<file path="config.mk">
export PLATFORM = ihp-sg13g2
export DESIGN_NAME = execute_stage
export DESIGN_NICKNAME = d
export VERILOG_FILES = /design/src/rtl/mips_pkg.sv /design/src/rtl/seq_multiplier.sv /design/src/rtl/execute_stage.sv
export SDC_FILE = /design/constraint.sdc
export NUM_CORES = 1
export LEC_CHECK = 0
export BUFFER_PORTS_ARGS = -buffer_cell sg13g2_buf_2
export CAP_MARGIN = 25
export CORE_UTILIZATION = 28
export DETAILED_ROUTE_END_ITERATION = 16
export GPL_TIMING_DRIVEN = 0
export PLACE_DENSITY = 0.49
export RECOVER_POWER = 50
export SLEW_MARGIN = 0
export SYNTH_ARGS = -nofsm -noshare
export SYNTH_HDL_FRONTEND = slang
export SYNTH_SLANG_ARGS = --single-unit
</file>
<file path="constraint.sdc">
create_clock -name clk -period 2.7 [get_ports clk]
set_input_delay 0.27 -clock clk [delete_from_list [all_inputs] [get_ports clk]]
set_output_delay 0.27 -clock clk [all_outputs]
set_load 0.02 [all_outputs]
</file>
<file path="src/rtl/mips_pkg.sv">
// Shared constants for the 16-bit pipelined MIPS: widths, ALU operation
// codes and the sequential multiplier state encoding.
package mips_pkg;

  localparam int DATA_W     = 16;
  localparam int REG_ADDR_W = 3;

  localparam logic [2:0] ALU_ADD   = 3'b000;
  localparam logic [2:0] ALU_SUB   = 3'b001;
  localparam logic [2:0] ALU_AND   = 3'b010;
  localparam logic [2:0] ALU_OR    = 3'b011;
  localparam logic [2:0] ALU_NOR   = 3'b100;
  localparam logic [2:0] ALU_SLT   = 3'b101;
  localparam logic [2:0] ALU_MUL   = 3'b110;
  localparam logic [2:0] ALU_PASSB = 3'b111;

  typedef enum logic [1:0] {
    ST_IDLE = 2'd0,
    ST_BUSY = 2'd1,
    ST_DONE = 2'd2
  } mul_state_t;

endpackage

</file>
<file path="src/rtl/seq_multiplier.sv">
// Shift-add multiplier: one partial product per cycle over DATA_W cycles,
// then a single DONE cycle while the product is handed to the EX/MEM register.
module seq_multiplier #(
  parameter int DATA_W = mips_pkg::DATA_W
) (
  input  logic              clk,
  input  logic              rst,
  input  logic              start,
  input  logic [DATA_W-1:0] a,
  input  logic [DATA_W-1:0] b,
  input  logic              abort,
  output logic              busy,
  output logic              done,
  output logic [DATA_W-1:0] product
);
  import mips_pkg::*;

  localparam int CNT_W = $clog2(DATA_W);
  localparam logic [CNT_W-1:0] LAST_CNT = CNT_W'(DATA_W - 1);

  mul_state_t        state, state_nxt;
  logic [DATA_W-1:0] acc;
  logic [DATA_W-1:0] mcand;
  logic [DATA_W-1:0] mplier;
  logic [CNT_W-1:0]  count;

  // State register
  always_ff @(posedge clk) begin
    if (rst) state <= ST_IDLE;
    else     state <= state_nxt;
  end

  // Next-state decode; abort wins over every transition
  always_comb begin
    state_nxt = state;
    case (state)
      ST_IDLE: if (start)             state_nxt = ST_BUSY;
      ST_BUSY: if (count == LAST_CNT) state_nxt = ST_DONE;
      ST_DONE:                        state_nxt = ST_IDLE;
      default:                        state_nxt = ST_IDLE;
    endcase
    if (abort) state_nxt = ST_IDLE;
  end

  // Operand load on launch, then one shift-add step per BUSY cycle
  always_ff @(posedge clk) begin
    if (rst) begin
      acc    <= '0;
      mcand  <= '0;
      mplier <= '0;
      count  <= '0;
    end else if (state == ST_IDLE && start && !abort) begin
      acc    <= '0;
      mcand  <= a;
      mplier <= b;
      count  <= '0;
    end else if (state == ST_BUSY && !abort) begin
      if (mplier[0]) acc <= acc + mcand;
      mcand  <= {mcand[DATA_W-2:0], 1'b0};
      mplier <= {1'b0, mplier[DATA_W-1:1]};
      count  <= count + 1'b1;
    end
  end

  assign busy    = (state == ST_BUSY);
  assign done    = (state == ST_DONE);
  assign product = acc;

endmodule

</file>
<file path="src/rtl/execute_stage.sv">
// EX stage: single-cycle ALU, branch target adder, sequential multiply with
// pipeline stall, and the EX/MEM pipeline register.
module execute_stage #(
  parameter int DATA_W     = mips_pkg::DATA_W,
  parameter int REG_ADDR_W = mips_pkg::REG_ADDR_W
) (
  input  logic                  clk,
  input  logic                  rst,
  input  logic                  in_valid,
  input  logic [DATA_W-1:0]     read_data_1,
  input  logic [DATA_W-1:0]     read_data_2,
  input  logic [DATA_W-1:0]     sign_ext_imm,
  input  logic [DATA_W-1:0]     pc_plus_2,
  input  logic [REG_ADDR_W-1:0] rt_addr,
  input  logic [REG_ADDR_W-1:0] rd_addr,
  input  logic                  RegDst,
  input  logic                  ALUSrc,
  input  logic                  MemWrite,
  input  logic                  MemRead,
  input  logic                  Branch,
  input  logic                  RegWrite,
  input  logic                  MemtoReg,
  input  logic [2:0]            ALUOp,
  input  logic                  flush,
  output logic                  stall_out,
  output logic [DATA_W-1:0]     alu_result_out,
  output logic [DATA_W-1:0]     write_data_out,
  output logic [DATA_W-1:0]     branch_target_out,
  output logic                  zero_out,
  output logic [REG_ADDR_W-1:0] write_reg_out,
  output logic                  MemWrite_out,
  output logic                  MemRead_out,
  output logic                  Branch_out,
  output logic                  RegWrite_out,
  output logic                  MemtoReg_out,
  output logic                  valid_out
);
  import mips_pkg::*;

  logic                     [DATA_W-1:0]     operand_b_p0;
  logic signed              [DATA_W-1:0]     a_s_p0;
  logic signed              [DATA_W-1:0]     b_s_p0;
  logic                     [DATA_W-1:0]     alu_result_p0;
  logic                     [DATA_W-1:0]     branch_target_p0;
  logic                     [REG_ADDR_W-1:0] write_reg_p0;
  logic                                      is_mul_p0;
  logic                                      mul_start;
  logic                                      mul_busy;
  logic                                      mul_done;
  logic                     [DATA_W-1:0]     mul_product;

  logic [DATA_W-1:0]     alu_result_p1;
  logic [DATA_W-1:0]     write_data_p1;
  logic [DATA_W-1:0]     branch_target_p1;
  logic                  zero_p1;
  logic [REG_ADDR_W-1:0] write_reg_p1;
  logic                  mem_write_p1;
  logic                  mem_read_p1;
  logic                  branch_p1;
  logic                  reg_write_p1;
  logic                  mem_to_reg_p1;
  logic                  vld_p1;

  // ---- Stage p0: operand select, ALU, branch target ----
  assign operand_b_p0     = ALUSrc ? sign_ext_imm : read_data_2;
  assign a_s_p0           = read_data_1;
  assign b_s_p0           = operand_b_p0;
  assign write_reg_p0     = RegDst ? rd_addr : rt_addr;
  assign branch_target_p0 = pc_plus_2 + {sign_ext_imm[DATA_W-2:0], 1'b0};
  assign is_mul_p0        = (ALUOp == ALU_MUL);
  assign mul_start        = in_valid && is_mul_p0;

  // Single-cycle ALU; MUL is produced by the sequential multiplier instead
  always_comb begin
    alu_result_p0 = '0;
    case (ALUOp)
      ALU_ADD:   alu_result_p0 = read_data_1 + operand_b_p0;
      ALU_SUB:   alu_result_p0 = read_data_1 - operand_b_p0;
      ALU_AND:   alu_result_p0 = read_data_1 & operand_b_p0;
      ALU_OR:    alu_result_p0 = read_data_1 | operand_b_p0;
      ALU_NOR:   alu_result_p0 = ~(read_data_1 | operand_b_p0);
      ALU_SLT:   alu_result_p0 = (a_s_p0 < b_s_p0) ? DATA_W'(1) : '0;
      ALU_PASSB: alu_result_p0 = operand_b_p0;
      default:   alu_result_p0 = '0;
    endcase
  end

  seq_multiplier #(.DATA_W(DATA_W)) u_mul (
    .clk     (clk),
    .rst     (rst),
    .start   (mul_start),
    .a       (read_data_1),
    .b       (operand_b_p0),
    .abort   (flush),
    .busy    (mul_busy),
    .done    (mul_done),
    .product (mul_product)
  );

  // Hold upstream while a multiply launches or iterates; a flush releases it
  assign stall_out = !flush && (mul_busy || (!mul_done && mul_start));

  // ---- Stage p1: EX/MEM register ----
  // Bubble on flush, launch and BUSY; product emitted from DONE; otherwise ALU result
  always_ff @(posedge clk) begin
    if (rst || flush || mul_busy || (!mul_done && mul_start) || (!mul_done && !in_valid)) begin
      alu_result_p1    <= '0;
      write_data_p1    <= '0;
      branch_target_p1 <= '0;
      zero_p1          <= 1'b0;
      write_reg_p1     <= '0;
      mem_write_p1     <= 1'b0;
      mem_read_p1      <= 1'b0;
      branch_p1        <= 1'b0;
      reg_write_p1     <= 1'b0;
      mem_to_reg_p1    <= 1'b0;
      vld_p1           <= 1'b0;
    end else begin
      alu_result_p1    <= mul_done ? mul_product : alu_result_p0;
      zero_p1          <= mul_done ? (mul_product == '0) : (alu_result_p0 == '0);
      write_data_p1    <= read_data_2;
      branch_target_p1 <= branch_target_p0;
      write_reg_p1     <= write_reg_p0;
      mem_write_p1     <= MemWrite;
      mem_read_p1      <= MemRead;
      branch_p1        <= Branch;
      reg_write_p1     <= RegWrite;
      mem_to_reg_p1    <= MemtoReg;
      vld_p1           <= 1'b1;
    end
  end

  assign alu_result_out    = alu_result_p1;
  assign write_data_out    = write_data_p1;
  assign branch_target_out = branch_target_p1;
  assign zero_out          = zero_p1;
  assign write_reg_out     = write_reg_p1;
  assign MemWrite_out      = mem_write_p1;
  assign MemRead_out       = mem_read_p1;
  assign Branch_out        = branch_p1;
  assign RegWrite_out      = reg_write_p1;
  assign MemtoReg_out      = mem_to_reg_p1;
  assign valid_out         = vld_p1;

endmodule

</file>
==> results of run 1 <==
## cell type report
cell class	instances	area [um^2]
buffer	113	1180
clock buffer	17	749
inverter	33	183
multi-input combinational	979	9810
timing repair buffer	242	2010
sequential	112	5490
fill	3945	37600
tie	112	813
## cell usage in the layout (no fill, tap or decap), types with 32 or more instances in the layout
| master | netlist | final |
|---|---|---|
| nand2_1 | 121 | 118 |
| xnor2_1 | 47 | 47 |
| nand3_1 | 32 | 32 |
| buf_2 | 9 | 83 |
| and2_1 | 58 | 58 |
| a22oi_1 | 41 | 41 |
| o21ai_1 | 80 | 80 |
| nor2_1 | 154 | 153 |
| tiehi | 1 | 112 |
| buf_1 | 85 | 241 |
| a21oi_1 | 108 | 105 |
| dfrbpq_1 | 112 | 112 |
| nor3_1 | 45 | 42 |
## registers in the layout (all words and copies together), names as in the netlist, 2 cells and up
signal / count
write_reg_out: 3
branch_target_out: 16
u_mul.mplier: 16
u_mul.product: 16
u_mul.state: 2
u_mul.mcand: 16
alu_result_out: 16
u_mul.count: 4
write_data_out: 16
## logic make-up after synthesis
| logic type | share of synthesized area, % |
|---|---|
| buffers and inverters | 8.37 |
| other | 0.0438 |
| multiplexers | 2.90 |
| AO/OA/AOI/OAI | 17.8 |
| XOR/XNOR | 5.79 |
| AND/OR/NAND/NOR | 32.0 |
| flip-flops | 33.1 |
## what timing repair did
item | CTS | global route
resized for setup | 21 | 35
pin swaps | 15 | 31
setup buffers | 21 | 39
endpoints found under the setup margin | 10 | 3
## metrics by stage
step,setup TNS [ns],hold WS [ns],util [%]
floorplan,0,0.279,-
global placement,-0.336,0.290,31.9
detailed placement,-14.19,0.294,32.7
CTS,0,0.0325,34.4
global route,-0.00884,0.0482,35.0
finish,0,0.103,35.0
## where the power goes
group | switching [mW] | internal, mW | total (mW)
Combinational | 0.496 | 0.347 | 0.843
Clock | 0.513 | 0.889 | 1.40
Sequential | 0.00540 | 2.29 | 2.29
Total | 1.01 | 3.52 | 4.54
## metal layers
metal | GRT usage [%] | up-vias
Metal5 | 0 | -
Metal1 | - | 4986
Metal2 | 19.2 | 4390
Metal4 | 0.300 | 4
Metal3 | 13.4 | 282
## final timing paths
kind | from | end | slack [ns] | cells after the start
hold reg to reg | u_mul.mplier[4] | u_mul.mplier[4] | 0.30 | 2
hold / removal | pc_plus_2[0] | branch_target_out[0] | 0.10 | 2
setup reg to reg | u_mul.product[0] | u_mul.product[15] | 0.29 | 15
setup / recovery | read_data_1[0] | alu_result_out[6] | 0.13 | 26
## cells in the mapped netlist (all sizes together)
cell type	instances	share of area, %
a22oi	41	2.7
mux2	26	2.9
nor2b	30	1.7
dfrbpq	112	33
nor4	25	1.8
and2	63	3.5
nand3b	13	1.0
tiehi	1	0.044
nor3	47	2.7
nand4	27	1.8
and3	6	0.46
inv	33	1.1
or4	8	0.71
or3	9	0.70
or2	22	1.2
nand2b	26	1.4
a21o	29	2.2
xnor2	47	4.1
buf	117	7.3
o21ai	80	4.4
a21oi	116	6.6
and4	7	0.62
nand2	127	5.7
xor2	19	1.7
nor2	158	7.0
nand3	32	1.8
a221oi	21	1.8
==> results_dict.tcl, run 1 <==
set metrics [dict create \
    critPathMaxFanout 8 \
    die_x_um 278 \
    avgViaCountPerCell 6.01 \
    fp.dieH_um 278 \
    postPlaceCellArea_um2 18900 \
    skew_ns 0.00913 \
    worst_setup_path_start_kind "input pin" \
    post-route-period-util_pct 95.3 \
    hold_buffers 0 \
    numClockSinks 112 \
    post-route-min-period_ns 2.57 \
    initial_core_util_pct 28.6 \
    vdd_drop_max_v 0.0130 \
    final_cells 1608 \
    cts_tree "built" \
    drt_iter0_markers 630 \
    drt-total-wl_um 48200 \
    cpLargestDelayFamily "buffers and inverters" \
    overflow 0 \
    taps 0 \
    grt_pass1_wl_um 70000 \
    metal4WireLength_um 2080 \
    hold_viol 0 \
    drt-metal2-wl_um 24400 \
    first_global_vias 9500 \
    final_nets 1694 \
    required_ns 2.89 \
    fin_ws_ns 0.126 \
    place_hpwl_um 40000 \
    clock_path_buffers 2 \
    ys_warn_count 1 \
    avgSynthCellArea_um2 13.3 \
    p_leak_nw 2410 \
    synthCells 1242 \
    fp.coreArea_um2 57800 \
    hold_path_class "in -> reg" \
    p_per_area_nw_per_um2 224 \
    cap_violations 0 \
    crit_path_end_kind "flop" \
    n_antenna_cell 0 \
    synth.distinct_cells 44 \
    cpMostUsedCell "buf_1" \
    relSlewSlack_pct 82.7 \
    syn_to_final_growth_pct 22.2 \
    die-area_um2 77400 \
    clk_pin_slew_ns 0.03 \
    ios 143 \
    grt_max_degree 17 \
    cts_buffers 17 \
    wl_metal3_um 21800 \
    cpPeakStageDelay_ns 0.22 \
    crit_buf_inv 14 \
    htreeDepth 4 \
    status "complete, but fails checks" \
    gr-usage-all-layers_pct 8.09 \
    io_buffers 119 \
    drv_fanout 1 \
    first_pass_iters 5 \
    finish.instance_area_um2 20200 \
    cts_root_buf "buf_8" \
    max_freq_ghz 0.388 \
    syn_area_um2 16600 \
    violations "max-fanout violations" \
    crit_slowest_cell "or4_1" \
    dp_slack_ns -1.37 \
    place_congestion 0.488 \
    setup_viol 0 \
    yosys_register_bits 112 \
    yosysSeqAreaShare_pct 33.1 \
    drtAntennaViolNets 0 \
    drv_slew 0 \
    tightest_slew_ns 0.433 \
    antenna_found_initial 0 \
    arrival_ns 2.76 \
    wl_per_cell_um 30.0 \
    rows 63 \
    highest_layer "Metal5" \
    critPathKind "in -> reg" \
    placed_cells 1535 \
    worstSkewPairLatency_ns 0.31 \
    drc 0 \
    drive_gt1_share_pct 12.0 \
    vias 9662 \
    total_power_mw 4.54 \
]
No activity file was read; power rests on OpenSTA's default activity.
==> run 2: changes to the inputs <==
--- a/config.mk
+++ b/config.mk
@@ -5,12 +5,13 @@
 export SDC_FILE = /design/constraint.sdc
 export NUM_CORES = 1
 export LEC_CHECK = 0
+export ABC_AREA = 1
 export BUFFER_PORTS_ARGS = -buffer_cell sg13g2_buf_2
 export CAP_MARGIN = 25
 export CORE_UTILIZATION = 28
 export DETAILED_ROUTE_END_ITERATION = 16
 export GPL_TIMING_DRIVEN = 0
-export PLACE_DENSITY = 0.49
+export PLACE_DENSITY = 0.5
 export RECOVER_POWER = 50
 export SLEW_MARGIN = 0
 export SYNTH_ARGS = -nofsm -noshare
==> run 2 against run 1 <==
Net effect:
- first-iteration DRC count fell by 55%
- the run still ends with max-fanout violations unresolved
- largest power group unchanged
- flip-flop and latch count did not move
- combinational power fell by 41%
==> results_dict.tcl, run 2 <==
set metrics [dict create \
    critPathMaxFanout 8 \
    drive_gt1_share_pct 14.0 \
    cap_violations 0 \
    wl_per_cell_um 26.6 \
    final_common_cell "nand2_1" \
    drv_fanout 1 \
    fp.coreArea_um2 46600 \
    worst_setup_path_start_kind "input pin" \
    synth.distinct_cells 34 \
    drv_slew 0 \
    reg2reg_setup_slack_ns 0.41 \
    rsz0062_at_grt "true" \
    yosys_register_bits 112 \
    clk_pin_slew_ns 0.03 \
    cts_buffers 17 \
    gr-usage-all-layers_pct 7.38 \
    hold_path_class "in -> reg" \
    multi_input_area_um2 6660 \
    yosysMostFrequentCell "nand2_1" \
    whs_ns 0.103 \
    avgSynthCellArea_um2 13.0 \
    grt_pass1_wl_um 52600 \
    rows 57 \
    die_x_um 252 \
    critPathKind "in -> reg" \
    n_antenna_cell 0 \
    seqCellArea_um2 5490 \
    final_nets 1417 \
    htreeDepth 4 \
    first_pass_iters 4 \
    drt_iter0_markers 285 \
    antenna_found_initial 0 \
    mostFrequentLayoutCells "nand2_1, nor2_1, buf_1" \
    cts_root_buf "buf_8" \
    tightest_slew_ns 0.363 \
    initial_core_util_pct 28.3 \
    ios 143 \
    synthCells 1017 \
    drt-total-wl_um 35400 \
    violations "max-fanout violations" \
    io_buffers 140 \
    synth_ff_type "dfrbpq_1" \
    avgViaCountPerCell 5.41 \
    place_congestion 0.500 \
    crit_path_end_kind "flop" \
    skew_ns 0.0310 \
    p_leak_nw 1940 \
    status "complete, but fails checks" \
    drc 0 \
    worstSkewPairLatency_ns 0.32 \
    die-area_um2 63500 \
    fillers 3208 \
    setup_viol 0 \
    arrival_ns 2.64 \
    yosys.area.top_type "dfrbpq_1" \
    required_ns 2.86 \
    syn_to_final_growth_pct 23.5 \
    p_per_area_nw_per_um2 257 \
    ys_warn_count 1 \
    syn_area_um2 13200 \
    yosysSeqAreaShare_pct 41.6 \
    max_freq_ghz 0.402 \
    synthTopCellsByCount "nand2_1, nor2_1, inv_1, dfrbpq_1, a21oi_1" \
    hold_buffers 0 \
    synthTopCellsByArea "dfrbpq_1, nand2_1, nor2_1, a21oi_1, inv_1" \
    yosys.area.top_type_share_pct 41.6 \
    place_hpwl_um 29800 \
    relSlewSlack_pct 85.5 \
    vias 7195 \
    first_global_vias 7344 \
    post-route-min-period_ns 2.49 \
    vdd_drop_max_v 0.0125 \
    clock_path_buffers 2 \
    cts_tree "built" \
    post-route-period-util_pct 92.1 \
    total_power_mw 4.19 \
    numClockSinks 112 \
    hold_viol 0 \
    fp.dieH_um 252 \
    taps 0 \
    grt_max_degree 17 \
    drtAntennaViolNets 0 \
    overflow 0 \
]
run 2: changes by cell type after synthesis, moves of 25 or more:
cell / delta
buf_1: -51
nand2_2: +40
inv_1: +96
nand2_1: +28
nand4_1: -25
a21o_1: -26
xnor2_1: -31
and2_1: -52
run 2: cells by family (layout without fill, tap and decap cells):
group	after synthesis	after routing	share of synthesized area [%]
compound gates	231	231	17.5
xor+xnor	28	28	3.08
buf+inv	171	374	8.17
flops	112	112	41.6
other cells	1	112	0.0550
simple gates	474	474	29.6
run 2: timing repair:
action,in CTS,in global routing
setup endpoints to repair,3,6
setup buffers,0,11
gates resized for setup,3,13
pin swaps,0,9
run 2: where the power goes:
| group | total [mW] | switching (mW) | internal (mW) |
|---|---|---|---|
| combinational | 0.498 | 0.325 | 0.173 |
| clock | 1.40 | 0.507 | 0.889 |
| sequential | 2.29 | 0.00637 | 2.28 |
run 2: routing by layer:
metal	routed length (um)	vias up	global-route usage (%)
Metal1	-	3922	-
Metal2	17800	3192	16.9
Metal3	17100	81	12.9
Metal4	500	0	0
Metal5	0	-	0
run 2: worst max-delay path, stage by stage:
cell and delay, ns:
buf_2 0.08, inv_1 0.05, buf_1 0.12, buf_2 0.18, nor3_2 0.14, inv_1 0.06, buf_1 0.22, nor3_1 0.09
nor3_1 0.12, o21ai_1 0.07, a21oi_1 0.17, nand4_1 0.25, nor3_2 0.15, nand3_1 0.11, nor2b_1 0.07, nand2_1 0.07
nor2_2 0.06, nand2_1 0.06, nand2b_1 0.11, nor2_2 0.07, nand2_2 0.06, a21oi_2 0.07
run 2: worst paths after layout:
| path | start | to | cells after the start |
|---|---|---|---|
| worst min register to register | u_mul.count[3] | u_mul.state[1] | 2 |
| worst max-delay path | ALUOp[2] | zero_out | 22 |
| worst min-delay path | pc_plus_2[0] | branch_target_out[0] | 2 |
| worst max register to register | u_mul.mcand[0] | u_mul.product[15] | 23 |
run 2: final cells by class:
class	count	area share, %
tie	112	4.99
clock buffer	17	4.60
multi-input combinational	733	40.9
timing repair buffer	186	9.28
sequential	112	33.7
buffer	38	2.09
inverter	133	4.50
run 2: stage by stage:
stage | utilization [%] | TNS, ns | setup WS (ns) | area (um^2) | cells
after floorplan | - | 0 | 0.574 | 14000 | 1128
after global placement | 32.7 | -0.180 | -0.180 | 15300 | 1268
after detailed placement | 33.3 | -1.46 | -0.379 | 15500 | 1303
after CTS | 34.9 | 0 | 0.0130 | 16300 | 1320
after global routing | 34.9 | -0.0126 | -0.0126 | 16300 | 1331
final | 34.9 | 0 | 0.212 | 16300 | 1331
